[config.mk]
export PLATFORM = ihp-sg13g2
export DESIGN_NAME = digital_output_controller
export DESIGN_NICKNAME = d
export VERILOG_FILES = /design/src/rtl/digital_output_pkg.sv /design/src/rtl/pulse_timer.sv /design/src/rtl/digital_output_controller.sv
export SDC_FILE = /design/constraint.sdc
export NUM_CORES = 1
export LEC_CHECK = 0
export ABC_CLOCK_PERIOD_IN_PS = 2500
export BUFFER_PORTS_ARGS = -buffer_cell sg13g2_buf_4
export CAP_MARGIN = 20
export CORE_ASPECT_RATIO = 2
export CORE_MARGIN = 20
export CORE_UTILIZATION = 58
export CTS_CLUSTER_DIAMETER = 80
export DETAILED_ROUTE_END_ITERATION = 7
export HOLD_SLACK_MARGIN = 0.05
export PLACE_DENSITY = 0.95
export SLEW_MARGIN = 30
export SYNTH_ARGS = -nofsm -noshare
export SYNTH_HDL_FRONTEND = slang
export SYNTH_SLANG_ARGS = --single-unit
[constraint.sdc]
create_clock -name clk_i -period 2.5 [get_ports clk_i]
set_input_delay 0.5 -clock clk_i [delete_from_list [all_inputs] [get_ports clk_i]]
set_output_delay 0.5 -clock clk_i [all_outputs]
set_load 0.02 [all_outputs]
[src/rtl/digital_output_pkg.sv]
`default_nettype none
// ============================================================================
// Module  : digital_output_pkg
// Purpose : Shared register map, FSM states and operation types.
// Rev     : 1.0
// ============================================================================
package digital_output_pkg;

    localparam int unsigned c_ADDR_DATA      = 0;
    localparam int unsigned c_ADDR_SET       = 1;
    localparam int unsigned c_ADDR_CLEAR     = 2;
    localparam int unsigned c_ADDR_TOGGLE    = 3;
    localparam int unsigned c_ADDR_PULSE_LEN = 4;
    localparam int unsigned c_ADDR_PULSE     = 5;
    localparam int unsigned c_ADDR_STATUS    = 6;

    typedef enum logic [0:0] {
        IDLE = 1'b0,
        RESP = 1'b1
    } state_t;

    typedef enum logic [2:0] {
        OP_DATA  = 3'd0,
        OP_SET   = 3'd1,
        OP_CLR   = 3'd2,
        OP_TGL   = 3'd3,
        OP_PULSE = 3'd4,
        OP_NONE  = 3'd7
    } op_t;

    // Only the addresses that drive port strobes map to an operation.
    function automatic op_t addr_to_op(input logic [31:0] a);
        case (a)
            c_ADDR_DATA:   return OP_DATA;
            c_ADDR_SET:    return OP_SET;
            c_ADDR_CLEAR:  return OP_CLR;
            c_ADDR_TOGGLE: return OP_TGL;
            c_ADDR_PULSE:  return OP_PULSE;
            default:       return OP_NONE;
        endcase
    endfunction

endpackage
`default_nettype wire

[src/rtl/pulse_timer.sv]
`default_nettype none
// ============================================================================
// Module  : pulse_timer
// Purpose : Pulse-length down-counter with mask; flags the final count cycle.
// Rev     : 1.0
// ============================================================================
module pulse_timer #(
    parameter int N_PORTS = 8,
    parameter int CNT_W   = 16
) (
    input  logic               clk_i,
    input  logic               rst_n_i,
    input  logic               load_i,
    input  logic [CNT_W-1:0]   load_len_i,
    input  logic [N_PORTS-1:0] load_mask_i,
    output logic [CNT_W-1:0]   count_o,
    output logic [N_PORTS-1:0] mask_o,
    output logic               active_o,
    output logic               expire_o
);

    logic [CNT_W-1:0]   r_cnt;
    logic [N_PORTS-1:0] r_mask;

    always_ff @(posedge clk_i or negedge rst_n_i) begin
        if (!rst_n_i) begin
            r_cnt  <= '0;
            r_mask <= '0;
        end else if (load_i) begin
            r_cnt  <= load_len_i;
            r_mask <= load_mask_i;
        end else if (r_cnt != '0) begin
            r_cnt <= r_cnt - 1'b1;
            if (r_cnt == CNT_W'(1)) begin
                r_mask <= '0;
            end
        end
    end

    // High during the cycle whose closing edge takes the count from 1 to 0.
    assign expire_o = (r_cnt == CNT_W'(1));
    assign active_o = (r_cnt != '0);
    assign count_o  = r_cnt;
    assign mask_o   = r_mask;

endmodule
`default_nettype wire

[src/rtl/digital_output_controller.sv]
`default_nettype none
// ============================================================================
// Module  : digital_output_controller
// Purpose : Bus front end producing per-port write strobes, with pulse timer.
// Rev     : 1.0
// ============================================================================
module digital_output_controller
    import digital_output_pkg::*;
#(
    parameter int N_PORTS = 8,
    parameter int ADDR_W  = 3,
    parameter int CNT_W   = 16
) (
    input  logic               clk_i,
    input  logic               rst_n_i,
    input  logic               write_i,
    input  logic               read_i,
    input  logic [ADDR_W-1:0]  address_i,
    input  logic [31:0]        wdata_i,
    output logic [31:0]        rdata_o,
    output logic               done_o,
    output logic               error_o,
    input  logic [N_PORTS-1:0] port_state_i,
    output logic [N_PORTS-1:0] port_write_o,
    output logic [N_PORTS-1:0] port_data_o
);

    state_t             r_state, w_state_nxt;
    logic               w_accept, w_done;
    logic [31:0]        w_addr, w_status, w_rdata, r_rdata;
    logic               w_err, r_err, w_len_we, w_load;
    logic [N_PORTS-1:0] w_wmask, w_bus_we, w_bus_data, w_exp_mask;
    logic [N_PORTS-1:0] r_port_we, r_port_data;
    logic [CNT_W-1:0]   r_len, w_count;
    logic [N_PORTS-1:0] w_mask;
    logic               w_active, w_expire;
    logic               w_unused_bits;
    op_t                w_op;

    assign w_addr        = 32'(address_i);
    assign w_op          = addr_to_op(w_addr);
    assign w_wmask       = wdata_i[N_PORTS-1:0];
    assign w_status      = (32'(w_count) << 16) | 32'(w_active);
    assign w_exp_mask    = w_expire ? w_mask : '0;
    assign w_unused_bits = &{1'b0, wdata_i};

    always_ff @(posedge clk_i or negedge rst_n_i) begin
        if (!rst_n_i) begin
            r_state <= IDLE;
        end else begin
            r_state <= w_state_nxt;
        end
    end

    always_comb begin
        w_state_nxt = r_state;
        case (r_state)
            IDLE:    if (write_i || read_i) w_state_nxt = RESP;
            RESP:    w_state_nxt = IDLE;
            default: w_state_nxt = IDLE;
        endcase
    end

    always_comb begin
        w_accept = (r_state == IDLE) && (write_i || read_i);
        w_done   = (r_state == RESP);
    end

    // Decode of one accepted request; every effect is gated by w_accept.
    always_comb begin
        w_err      = 1'b0;
        w_rdata    = '0;
        w_bus_we   = '0;
        w_bus_data = '0;
        w_len_we   = 1'b0;
        w_load     = 1'b0;
        if (w_accept) begin
            if (write_i && read_i) begin
                w_err = 1'b1;
            end else if (write_i) begin
                if (w_addr == c_ADDR_PULSE_LEN) begin
                    w_len_we = 1'b1;
                end else begin
                    case (w_op)
                        OP_DATA: begin
                            w_bus_we   = '1;
                            w_bus_data = w_wmask;
                        end
                        OP_SET: begin
                            w_bus_we   = w_wmask;
                            w_bus_data = w_wmask;
                        end
                        OP_CLR: begin
                            w_bus_we = w_wmask;
                        end
                        OP_TGL: begin
                            w_bus_we   = w_wmask;
                            w_bus_data = w_wmask & ~port_state_i;
                        end
                        OP_PULSE: begin
                            if (r_len == '0) begin
                                w_err = 1'b1;
                            end else begin
                                w_load     = 1'b1;
                                w_bus_we   = w_wmask;
                                w_bus_data = w_wmask;
                            end
                        end
                        default: w_err = 1'b1;
                    endcase
                end
            end else begin
                case (w_addr)
                    c_ADDR_DATA:      w_rdata = 32'(port_state_i);
                    c_ADDR_SET,
                    c_ADDR_CLEAR,
                    c_ADDR_TOGGLE:    w_rdata = '0;
                    c_ADDR_PULSE_LEN: w_rdata = 32'(r_len);
                    c_ADDR_PULSE:     w_rdata = 32'(w_mask);
                    c_ADDR_STATUS:    w_rdata = w_status;
                    default:          w_err   = 1'b1;
                endcase
            end
        end
    end

    // Expiry and bus strobes share one cycle; bus data wins on the bits it writes.
    always_ff @(posedge clk_i or negedge rst_n_i) begin
        if (!rst_n_i) begin
            r_port_we   <= '0;
            r_port_data <= '0;
            r_rdata     <= '0;
            r_err       <= 1'b0;
            r_len       <= '0;
        end else begin
            r_port_we   <= w_bus_we | w_exp_mask;
            r_port_data <= w_bus_data;
            r_rdata     <= w_rdata;
            r_err       <= w_err;
            if (w_len_we) begin
                r_len <= wdata_i[CNT_W-1:0];
            end
        end
    end

    pulse_timer #(
        .N_PORTS (N_PORTS),
        .CNT_W   (CNT_W)
    ) u_pulse_timer (
        .clk_i       (clk_i),
        .rst_n_i     (rst_n_i),
        .load_i      (w_load),
        .load_len_i  (r_len),
        .load_mask_i (w_wmask),
        .count_o     (w_count),
        .mask_o      (w_mask),
        .active_o    (w_active),
        .expire_o    (w_expire)
    );

    assign done_o       = w_done;
    assign rdata_o      = r_rdata;
    assign error_o      = r_err;
    assign port_write_o = r_port_we;
    assign port_data_o  = r_port_data;

endmodule
`default_nettype wire

Word level (Yosys, flattened, before mapping):

Index checks and enable logic that the tools add are counted.

* output and inout port bits: 50
* bits of input ports: 47
* word-level logic and storage cells: 80
* flip-flop bits (word level): 90

* reductions and logical operators: 14
* add/subtract/negate cells: 1
* eq/ne operators: 11
* bitwise logic cells: 5
* mux-type cells: 41

Operators by type and width (number)
* one-hot mux 32 bit (4 select lines): 1
* two-way mux 8 bit: 13
* two-way mux 32 bit: 3
* one-hot mux 8 bit (3 select lines): 2
* logical NOT 32 bit: 1
* two-way mux 16 bit: 2
* bitwise OR 32 x 1 -> 32 bit: 1
* two-way mux 1 bit: 17
* == test 16 x 1 -> 1 bit (second input constant): 1
* logical NOT 16 bit: 1
* nonzero test 16 bit: 1
* subtractor 16 x 1 -> 16 bit (second input constant): 1
* one-hot mux 3 bit (5 select lines): 1
* == test 3 x 2 -> 1 bit (second input constant): 4
* == test 3 bit (second input constant): 4
* bitwise AND 8 bit: 1
* inverter 8 bit: 1
* bitwise OR 8 bit: 1
* OR reduction 7 bit: 1
* == test 3 x 1 -> 1 bit (second input constant): 2
* one-hot mux 1 bit (2 select lines): 2
* nonzero test 2 bit: 2
* OR reduction 4 bit: 1
* logical NOT 3 bit: 1
* other kinds (6): 7

Longest topological paths before layout:

Gate-level depths: netlist of run 1.

* word-level depth: 10
* mapped depth: 7
* depth with buffers taken out: 5

By module:

From an unflattened synthesis of run 1, not the netlist that was laid out.

* cells, all modules: 358
* area, all modules: 7204.5 µm²

Modules (own cells, without submodules)
* digital_output_controller: area each 4889.4 µm², instances 1, seq. area each 3233.3 µm², cells each 221
* pulse_timer: area each 2315.1 µm², instances 1, seq. area each 1175.7 µm², cells each 137

Worst setup path after synthesis of run 1:

OpenSTA, ideal clock, no wires.

* path kind: input -> register
* start: in write_i
* end: reg r_len[7]
* cell stages on the path: 6
* arrival: 1.240 ns
* required time: 2.382 ns
* path buffers: 2
* slack: 1.142 ns
* library setup time: 0.118 ns
* cells stage by stage: inv_1 nor3_1 nand3_1 buf_1 buf_2 mux2_1

* longest elaborated chain between the ends: 3
* elaborated cells on any way between the ends: 6
* classes of those cells: 3 x mux; 3 x reduce/logical

RTL lines
* start, declared: line digital_output_controller.sv:16 `input logic write_i,`
* two-way mux 1 bit (tied with other cells): line digital_output_controller.sv:80 `end else if (write_i) begin`
* two-way mux 1 bit / logical AND 1 bit (equally long branches): line digital_output_controller.sv:78, digital_output_controller.sv:65
* two-way mux 1 bit (*): line digital_output_controller.sv:77 `if (w_accept) begin`
* end signal, assigned: line digital_output_controller.sv:141 `r_len <= wdata_i[CNT_W-1:0];`
* end, declared: line digital_output_controller.sv:34 `logic [CNT_W-1:0] r_len, w_count;`

Every way passes the cells marked *; elsewhere a longest branch is shown, timed or not.
A chain may end at the register's enable or synchronous reset.

Worst setup path in the final report of run 1:

* start: in write_i
* end: reg u_pulse_timer.r_cnt[14] (netlist: u_pulse_timer.count_o[14])

* longest elaborated chain between the ends: 4
* elaborated cells on any way between the ends: 8
* classes of those cells: 4 x mux; 4 x reduce/logical

RTL lines
* two-way mux 1 bit (tied with other cells): line digital_output_controller.sv:80
* two-way mux 1 bit / logical AND 1 bit (equally long branches): line digital_output_controller.sv:78, digital_output_controller.sv:65
* two-way mux 1 bit (*): line digital_output_controller.sv:77
* two-way mux 16 bit / nonzero test 2 bit (equally long branches)
* end signal, assigned: line pulse_timer.sv:30 `r_cnt <= load_len_i;`
* end signal, assigned: line pulse_timer.sv:33 `r_cnt <= r_cnt - 1'b1;`
* end, declared: line pulse_timer.sv:22 `logic [CNT_W-1:0] r_cnt;`

Marked as above.

==> impl_metrics.csv, run 1 <==
group,metric,value,unit
timing,post-route-period-util,0.6817,
die,chipHeight,196.0,um
cts,clk_pin_slew,0.03,ns
flow_run,cap_viol_max_count,0,
yosys,synth.top_cells.by_area,"dfrbpq_1 62%, mux2_1 7.2%, o21ai_1 4.2%, nand2_1 3.8%, and2_1 3.3%",
route,drcViolationCount,0,
global_routing,grt_pass1_vias,2984,
cts,clockBufferDepth,2,
worst_setup_path,crit_start,"write_i",
worst_setup_path,cp_data_required_time,2.67,ns
cells_and_area,drive_above_1_share,0.2210,
route,drt-vias-per-instance,6.682,
yosys,synth_warnings,1,
yosys,synth_nets,395,
timing,clock_skew,0.008428,ns
worst_setup_path,path_max_fanout,8,
yosys,syn_area_per_cell,20.28,um^2
worst_setup_path,worst_path_most_repeated_cell,"buf_1",
die,chipWidth,118.0,um
yosys,yosysSeqAreaShare,0.6247,
yosys,synth_cell_types,29,
cts,cts_buffers,17,
placement,place_hpwl,10920,um
worst_setup_path,r2r_slack,0.87,ns
placement,place.gp.congestion,0.5277,
timing,setup_violations,0,
worst_setup_path,worstReg2RegEnd,"u_pulse_timer.count_o[14]",
worst_setup_path,startpoint_type,"input pin",
route,wl_per_cell,31.45,um
yosys,synthTopCellsByCount,"90 x dfrbpq_1, 37 x nand2_1, 33 x o21ai_1, 28 x mux2_1, 26 x and2_1",
die,tap-cell-count,0,
cells_and_area,multi_input_area,0.002478,mm^2
cts,cts_tree,"done",
die,core_area,0.01176,mm^2
yosys,syn_inst,348,
timing,grt_setup_unrepaired,"no",
worst_setup_path,r2r-start,"r_len[14]",
timing,slew_violations,0,
cells_and_area,seqCellArea,0.004409,mm^2
cells_and_area,nNetsFinal,509,
pwr,powerDensity,470.3,mW/mm^2
worst_setup_path,end_kind,"flop",
worst_setup_path,cp_slowest_cell,"and4_1",
cts,clk_latency,0.30,ns
cts,htree_levels,4,
pwr,finalPower,4.275,mW
worst_setup_path,criticalPathCategory,"input pin to flop",
timing,relSlewSlack,0.7673,
status,outcome,"complete, but fails checks",
die,die_area,0.02313,mm^2
cts,ctsResizeCount,0,
cts,postCtsSetupRepairBufs,0,
timing,fanout_violations,1,
route,ant_nets,0,
cells_and_area,n_antenna_cell,0,
cts,cts_root_buf,"buf_8",
yosys,post-synth-top-count-cell,"dfrbpq_1",
cells_and_area,area_growth,28.79,%
yosys,ys_ff_latch,90,
worst_setup_path,path_cells,"buf_4 > inv_1 > nor3_1 > and4_1 > buf_1 > buf_1 > mux2_1",
route,drt-pass1-iter-count,4,
pwr,ir_drop,5.358,mV
cts,clock_sinks,90,
worst_setup_path,reg2reg_depth,6,
min_path,hp-class,"flop to flop",
global_routing,gr-total-overflow,0,
worst_setup_path,crit_end,"u_pulse_timer.count_o[14]",
placement,port_buffers,80,
cts,hold_buffers,0,
cells_and_area,nFillCells,433,
timing,tightest_slew,0.5834,ns
timing,finalSetupTns,0,ns
yosys,synth_top_area_frac,0.6247,
global_routing,track_usage,0.08932,
timing,clock.fmax,0.5868,GHz
timing,report.final.hold_viol_count,0,
worst_setup_path,arrival,1.88,ns
route,wirelength,14660,um
worst_setup_path,worst_path_largest_cell_delay,0.31,ns
yosys,syn-cell-area,0.007058,mm^2
global_routing,grt_max_degree,17,
yosys,synth_top_area_cell,"dfrbpq_1",
pwr,leakagePower,253.1,nW
yosys,ys.flop_type,"dfrbpq_1",
route,drtIter0Drc,257,
route,num_vias,3114,
timing,final.min_clock_period,1.704,ns
die,io_pins,97,
global_routing,grt_pass1_wl,22070,um
status,violations,"max-fanout violations",
die,start_util,0.6003,
cells_and_area,utilization,0.7731,
die,num_rows,40,
global_routing,grt_antenna_before_repair,0,
cell families after synthesis:
| logic type | synth area share |
|---|---|
| AND/OR/NAND/NOR | 0.1818 |
| buffers and inverters | 0.02417 |
| flip-flops | 0.6247 |
| AO/OA/AOI/OAI | 0.07887 |
| XOR/XNOR | 0.01851 |
| multiplexers | 0.07198 |
critical path: cells and delay by family:
family                 cells  cell delay (ns)
multiplexers               1             0.20
buffers and inverters      4             0.56
AND/OR/NAND/NOR            2             0.61
placed cells by master (no fill, tap or decap), types with 3 or more instances in the layout:
cell       n
a21o_1     3
a21oi_1   11
a22oi_1   11
and2_1    26
buf_1     30
buf_16    16
buf_4     80
dfrbpq_1  90
inv_1     12
mux2_1    28
nand2_1   37
nand2b_1  17
nor2_1    22
nor2b_1    4
nor3_1     9
nor4_1     6
nor4_2     3
o21ai_1   33
or4_1      5
xnor2_1    5
xor2_1     4
state kept, by name (all words and copies together) (netlist names):
name / count
port_write_o: 8
u_pulse_timer.count_o: 16
error_o: 1
rdata_o: 32
u_pulse_timer.mask_o: 8
port_data_o: 8
done_o: 1
r_len: 16
through the flow:
stage | hold slack (ns) | worst slack (ns) | std cells | instance area (um^2)
2_1_floorplan | 0.2723 | 1.142 | 348 | 7058
3_3_place_gp | 0.2827 | 0.6676 | 443 | 8308
3_5_place_dp | 0.2925 | 0.6165 | 443 | 8308
4_1_cts | 0.2905 | 0.8528 | 466 | 9090
5_1_grt | 0.2987 | 0.6976 | 466 | 9090
6_report | 0.2994 | 0.7957 | 466 | 9090
report_power, final:
part	switching [mW]	internal, mW	total (mW)
registers	0.183	2.27	2.45
logic	0.205	0.228	0.433
clock network	0.425	0.964	1.39
total	0.813	3.46	4.28
worst min path at each step:
stage / from / to / slack (ns) / cells after the start
global route: u_pulse_timer.count_o[9] / rdata_o[25] / 0.30 / 1
global placement: u_pulse_timer.count_o[14] / rdata_o[30] / 0.28 / 1
detailed placement: u_pulse_timer.count_o[14] / rdata_o[30] / 0.29 / 1
finish: done_o / done_o / 0.30 / 1
floorplan: u_pulse_timer.count_o[15] / rdata_o[31] / 0.27 / 1
CTS: u_pulse_timer.mask_o[2] / port_write_o[2] / 0.29 / 2
metal layers:
metal   routed length (um)  vias up  GRT usage
Metal1                   -     1513          -
Metal2                8552     1420     0.2724
Metal3                4927      181     0.1033
Metal4                1176        0   0.003250
Metal5                   0        -          0
layout make-up:
cell class                      instances  area share
Inverter                                6    0.003593
Sequential cell                        90      0.4850
Timing Repair Buffer                  111      0.1527
Multi-Input combinational cell        236      0.2727
Clock buffer                           17     0.08244
Clock inverter                          6    0.003593
Note: power is estimated with default switching activity, not from simulation.
==> inputs of run 2 (changes only) <==
--- a/config.mk
+++ b/config.mk
@@ -5,16 +5,17 @@
 export SDC_FILE = /design/constraint.sdc
 export NUM_CORES = 1
 export LEC_CHECK = 0
-export ABC_CLOCK_PERIOD_IN_PS = 2500
+export ABC_AREA = 1
+export ABC_CLOCK_PERIOD_IN_PS = 1400
 export BUFFER_PORTS_ARGS = -buffer_cell sg13g2_buf_4
 export CAP_MARGIN = 20
 export CORE_ASPECT_RATIO = 2
 export CORE_MARGIN = 20
-export CORE_UTILIZATION = 58
+export CORE_UTILIZATION = 49
 export CTS_CLUSTER_DIAMETER = 80
 export DETAILED_ROUTE_END_ITERATION = 7
 export HOLD_SLACK_MARGIN = 0.05
-export PLACE_DENSITY = 0.95
+export PLACE_DENSITY = 0.89
 export SLEW_MARGIN = 30
 export SYNTH_ARGS = -nofsm -noshare
 export SYNTH_HDL_FRONTEND = slang
==> constraint.sdc (replaced) <==
create_clock -name clk_i -period 1.4 [get_ports clk_i]
set_input_delay 0.28 -clock clk_i [delete_from_list [all_inputs] [get_ports clk_i]]
set_output_delay 0.28 -clock clk_i [all_outputs]
set_load 0.02 [all_outputs]
==> impl_metrics.csv, run 2 <==
group,metric,value,unit
yosys,synth-compound-area-share,0.09685,
worst_setup_path,criticalPathCategory,"flop to flop",
yosys,syn_area_per_cell,16.88,um^2
yosys,synth_top_area_frac,0.6130,
cells_and_area,seqCellArea,0.004409,mm^2
route,drt-vias-per-instance,6.080,
worst_setup_path,cp_data_required_time,1.56,ns
route,drcViolationCount,0,
yosys,post-synth-top-count-cell,"dfrbpq_1",
yosys,syn_inst,426,
pwr,p_sw,1.385,mW
cells_and_area,layout_commonest_cell,"dfrbpq_1",
cells_and_area,area_growth,30.22,%
yosys,syn-cell-area,0.007192,mm^2
route,drtIter0Drc,235,
yosys,yosysSeqAreaShare,0.6130,
route,wirelength,14420,um
cts,hold_buffers,0,
status,outcome,"complete, but fails checks",
placement,place_hpwl,11270,um
yosys,ys_ff_latch,90,
yosys,synth_nets,473,
yosys,synthSimpleGateAreaFrac,0.2084,
timing,grt_setup_unrepaired,"no",
cts,clock_sinks,90,
die,chipWidth,125.7,um
timing,tightest_slew,0.2957,ns
route,wl_metal4,728,um
cells_and_area,n_antenna_cell,0,
global_routing,grt_pass1_vias,3347,
pwr,p_int,6.020,mW
timing,finalSetupTns,0,ns
yosys,ys.flop_type,"dfrbpq_1",
yosys,synth.top_cells.by_area,"dfrbpq_1 61%, nand2_1 7.8%, a21oi_1 4.4%, o21ai_1 3.9%, nor2_1 3.8%",
cells_and_area,nFillCells,633,
pwr,switching_share,0.1870,
die,num_rows,44,
cells_and_area,drive_above_1_share,0.2064,
global_routing,gr-total-overflow,0,
placement,place.gp.congestion,0.5399,
cts,cts_tree,"done",
route,num_vias,3417,
yosys,synth_top_area_cell,"dfrbpq_1",
cts,cts_root_buf,"buf_8",
placement,port_buffers,80,
min_path,hp-class,"input pin to flop",
pwr,powerDensity,790.7,mW/mm^2
global_routing,grt_max_degree,17,
timing,slew_violations,0,
die,die_area,0.02656,mm^2
worst_setup_path,arrival,1.41,ns
die,chipHeight,211.3,um
pwr,comb_power_share,0.102,
route,drt-pass1-iter-count,4,
cts,clockBufferDepth,2,
worst_setup_path,path_max_fanout,8,
yosys,synth-xor-area-share,0.01816,
yosys,muxShareOfSynthArea,0,
route,wl_metal2,8419,um
timing,hold_slack,0.1415,ns
timing,fanout_violations,1,
global_routing,grt_antenna_before_repair,0,
timing,relSlewSlack,0.8821,
timing,final.min_clock_period,1.242,ns
worst_setup_path,startpoint_type,"flop",
route,wl_per_cell,25.67,um
yosys,synth_warnings,1,
timing,clock_skew,0.007859,ns
worst_setup_path,reg2reg_depth,9,
flow_run,cap_viol_max_count,0,
global_routing,track_usage,0.07733,
yosys,synthTopCellsByCount,"90 x dfrbpq_1, 77 x nand2_1, 49 x inv_1, 38 x nor2_1, 35 x a21oi_1",
status,violations,"max-fanout violations",
global_routing,grt_pass1_wl,22370,um
cells_and_area,nNetsFinal,605,
cells_and_area,multi_input_area,0.002337,mm^2
die,io_pins,97,
min_path,hold_depth,3,
cts,clk_latency,0.29,ns
timing,post-route-period-util,0.8871,
yosys,synth_comb_area_leader,"simple AND/OR/NAND/NOR gates",
cells_and_area,final_cell_mix,"90 x dfrbpq_1, 82 x buf_4, 76 x nand2_1, 55 x inv_1, 44 x buf_1",
die,tap-cell-count,0,
cts,clk_pin_slew,0.03,ns
timing,setup_violations,0,
pwr,leakagePower,384.9,nW
route,dr_wl_metal3,5277,um
route,ant_nets,0,
yosys,synth_cell_types,25,
die,start_util,0.5061,
timing,clock.fmax,0.8052,GHz
cts,htree_levels,4,
cts,cts_buffers,17,
timing,report.final.hold_viol_count,0,
die,core_area,0.01421,mm^2
pwr,ir_drop,7.666,mV
pwr,clock_power_share,0.335,
pwr,pwr-share-seq,0.564,
worst_setup_path,end_kind,"flop",
cells_and_area,largest_reg_flops,32,
[run 2: cell types whose count changed after synthesis, moves of 7 or more]
| cell | change |
|---|---|
| nor3_1 | +19 |
| nand2b_1 | -17 |
| nand2_1 | +40 |
| mux2_1 | -28 |
| a21oi_1 | +24 |
| inv_1 | +43 |
| and2_1 | -26 |
| nand3_1 | +27 |
| buf_2 | -7 |
| nor2_1 | +16 |
[run 2: logic make-up (layout without fill, tap and decap cells)]
family          after synthesis  in the layout
compound gates               74             74
flops                        90             90
buf+inv                      69            205
simple gates                184            184
xor+xnor                      9              9
[run 2: what timing repair did]
item	CTS	global route
gates resized for setup	0	2
setup buffers	0	3
setup endpoints to repair	0	2
[run 2: power groups by stage]
stage                     clock network, mW  logic [mW]  registers [mW]
after floorplan                           0       0.462            4.16
after CTS                              2.50       0.742            4.17
after global placement                    0       0.693            4.18
after global routing                   2.60       0.838            4.20
after detailed placement                  0       0.727            4.20
final                                  2.48       0.754            4.17
[run 2: cell type report]
type / instances / area share
clock buffers: 17 / 0.08001
clock inverters: 6 / 0.003487
inverters: 52 / 0.03119
multi-input cells: 267 / 0.2495
flip-flops and latches: 90 / 0.4707
repair buffers: 130 / 0.1651
[run 2: critical path, cell delays in order, from the launching register on]
cell and delay (ns):
dfrbpq_1 0.20, nor2_1 0.11, nand3_1 0.17, nor2_1 0.14, nand2_1 0.09, inv_1 0.07, nor2_2 0.06, inv_2 0.06
buf_2 0.14, o21ai_1 0.08
[run 2: path summary, 6_finish.rpt]
path	start	slack [ns]	endpoint
worst min register to register	u_pulse_timer.count_o[7]	0.29	rdata_o[23]
worst min-delay path	wdata_i[1]	0.14	port_data_o[1]
max in group asynchronous	rst_n_i	0.75	u_pulse_timer.mask_o[0]
min in group asynchronous	rst_n_i	0.32	rdata_o[21]
worst max-delay path	u_pulse_timer.count_o[12]	0.16	u_pulse_timer.count_o[3]
worst max register to register	u_pulse_timer.count_o[12]	0.16	u_pulse_timer.count_o[3]
[run 2: routing by layer]
metal / vias up / part of all wire / GRT usage
Metal1: 1730 / - / -
Metal2: 1564 / 0.58 / 0.2228
Metal3: 123 / 0.37 / 0.1002
Metal4: 0 / 0.050 / 0.001403
Metal5: - / 0 / 0
[run 2: through the flow]
stage | util | power [mW] | std cells | setup WS, ns | area (um^2)
floorplan | - | 4.622 | 426 | 0.2649 | 7192
global placement | 0.6013 | 4.873 | 536 | 0.1602 | 8544
detailed placement | 0.6013 | 4.923 | 536 | 0.1204 | 8544
CTS | 0.6563 | 7.415 | 559 | 0.1022 | 9326
global route | 0.6591 | 7.638 | 562 | 0.05556 | 9366
finish | 0.6591 | 7.406 | 562 | 0.1581 | 9366
==> inputs of run 3 (changes only) <==
--- a/config.mk
+++ b/config.mk
@@ -5,17 +5,16 @@
 export SDC_FILE = /design/constraint.sdc
 export NUM_CORES = 1
 export LEC_CHECK = 0
-export ABC_AREA = 1
 export ABC_CLOCK_PERIOD_IN_PS = 1400
 export BUFFER_PORTS_ARGS = -buffer_cell sg13g2_buf_4
 export CAP_MARGIN = 20
 export CORE_ASPECT_RATIO = 2
 export CORE_MARGIN = 20
-export CORE_UTILIZATION = 49
+export CORE_UTILIZATION = 48
 export CTS_CLUSTER_DIAMETER = 80
 export DETAILED_ROUTE_END_ITERATION = 7
 export HOLD_SLACK_MARGIN = 0.05
-export PLACE_DENSITY = 0.89
+export PLACE_DENSITY = 0.88
 export SLEW_MARGIN = 30
 export SYNTH_ARGS = -nofsm -noshare
 export SYNTH_HDL_FRONTEND = slang
==> impl_metrics.csv, run 3 (same netlist as run 1, synthesis figures left out) <==
group,metric,value,unit
cts,clk_pin_slew,0.03,ns
cells_and_area,layout_commonest_cell,"dfrbpq_1",
die,chipWidth,125.7,um
route,wl_per_cell,29.69,um
global_routing,grt_antenna_before_repair,0,
die,chipHeight,211.5,um
worst_setup_path,worst_path_most_repeated_cell,"buf_2",
global_routing,gr-total-overflow,0,
status,violations,"max-fanout violations",
cells_and_area,n_antenna_cell,0,
cells_and_area,seqCellArea,0.004409,mm^2
cts,cts_tree,"done",
flow_run,cap_viol_max_count,0,
die,num_rows,44,
worst_setup_path,criticalPathCategory,"flop to flop",
cts,cts_buffers,17,
worst_setup_path,arrival,1.49,ns
die,tap-cell-count,0,
placement,pre_cts_ws,-0.007649,ns
cells_and_area,multi_input_area,0.002518,mm^2
timing,final.min_clock_period,1.333,ns
cells_and_area,utilization,0.6702,
cells_and_area,final_cell_mix,"90 x dfrbpq_1, 83 x buf_4, 49 x buf_1, 37 x nand2_1, 33 x o21ai_1",
cts,htree_levels,4,
worst_setup_path,startpoint_type,"flop",
worst_setup_path,worstReg2RegEnd,"u_pulse_timer.mask_o[0]",
worst_setup_path,reg2reg_depth,7,
placement,dpl_cell_area,0.008653,mm^2
placement,place_hpwl,11540,um
cts,clk_latency,0.30,ns
cts,clock_sinks,90,
global_routing,track_usage,0.08105,
route,drt-vias-per-instance,6.248,
timing,slew_violations,0,
min_path,min_from,"wdata_i[5]",
die,core_area,0.01421,mm^2
timing,relSlewSlack,0.8740,
status,outcome,"complete, but fails checks",
worst_setup_path,path_max_fanout,7,
global_routing,grt_max_degree,17,
global_routing,grt_pass1_vias,3057,
timing,setup_violations,0,
pwr,leakagePower,381.4,nW
cells_and_area,nFillCells,611,
cells_and_area,drive_above_1_share,0.2515,
cts,hold_buffers,0,
route,ant_nets,0,
cts,cts_root_buf,"buf_8",
route,drcViolationCount,0,
route,num_vias,3155,
timing,tightest_slew,0.3159,ns
cells_and_area,area_growth,34.94,%
die,io_pins,97,
placement,port_buffers,80,
timing,post-route-period-util,0.9522,
timing,finalSetupTns,0,ns
timing,clock.fmax,0.7502,GHz
min_path,hold_depth,3,
die,start_util,0.4967,
die,die_area,0.02659,mm^2
route,drtIter0Drc,308,
timing,report.final.hold_viol_count,0,
route,wirelength,14990,um
min_path,hp-class,"input pin to flop",
placement,place.gp.congestion,0.5050,
worst_setup_path,cp_slowest_cell,"nor4_1",
worst_setup_path,end_kind,"flop",
cells_and_area,nNetsFinal,548,
worst_setup_path,cp_data_required_time,1.56,ns
cts,clockBufferDepth,2,
timing,layout_setup_ws,0.06693,ns
cells_and_area,largest_reg_flops,32,
route,drt-pass1-iter-count,5,
min_path,holdPathEnd,"port_data_o[5]",
cells_and_area,fin_area,0.009524,mm^2
worst_setup_path,worst_path_largest_cell_delay,0.25,ns
pwr,ir_drop,5.088,mV
timing,fanout_violations,1,
worst_setup_path,path_cells,"nor4_1 > nand4_1 > buf_2 > and4_1 > buf_2 > buf_8 > o21ai_1",
timing,clock_skew,0.01088,ns
worst_setup_path,r2r-start,"r_len[14]",
worst_setup_path,r2r_slack,0.07,ns
global_routing,grt_pass1_wl,22660,um
pwr,powerDensity,816.5,mW/mm^2
[run 3: layout make-up]
cell class,count,share of cell area
clock buffer,17,0.07868
clock inverter,6,0.003429
inverter,6,0.003429
multi-input combinational,236,0.2644
sequential,90,0.4629
timing repair buffer,150,0.1871
[run 3: through the flow]
step / cells / hold WS, ns / total power, mW
final: 505 / 0.1455 / 7.776
after global routing: 505 / 0.1003 / 8.038
after detailed placement: 479 / 0.2911 / 5.219
after global placement: 479 / 0.2825 / 5.160
after CTS: 503 / 0.1286 / 7.749
after floorplan: 348 / 0.2723 / 4.802
[run 3: what timing repair did]
action,in CTS,in global routing
setup buffers,1,2
hold endpoints to repair,0,0
resized for setup,1,9
endpoints found under the setup margin,5,33
pin swaps,1,4
[run 3: metal layers]
metal   track usage  wire length, um  share of wire  up-vias
Metal2       0.2496             9375           0.63     1459
Metal3      0.08736             4694           0.31      105
Metal4     0.008595              924          0.062        0
Metal5            0                0              0        -
Metal1            -                -              -     1591
[run 3: power by group]
group,total [mW],internal (mW),switching [mW]
sequential,4.33,4.05,0.274
clock,2.48,1.72,0.760
combinational,0.968,0.492,0.476
[run 3: worst max-delay path: cells and delay by family, from the launching register on]
kind                   cells  cell delay, ns
DFF                        1            0.18
AOI/OAI and AO/OA          1            0.12
and+or+nand+nor            3            0.51
buffers and inverters      3            0.39
[run 3: how the worst max path moves through the flow]
| stage | startpoint | end | cells after the start |
|---|---|---|---|
| 2_1_floorplan | u_pulse_timer.count_o[0] | u_pulse_timer.count_o[14] | 5 |
| 3_3_place_gp | r_len[12] | u_pulse_timer.count_o[7] | 6 |
| 3_5_place_dp | r_len[12] | u_pulse_timer.mask_o[0] | 6 |
| 4_1_cts | r_len[3] | u_pulse_timer.mask_o[0] | 6 |
| 5_1_grt | u_pulse_timer.count_o[1] | u_pulse_timer.count_o[14] | 6 |
| 6_report | r_len[14] | u_pulse_timer.mask_o[0] | 7 |
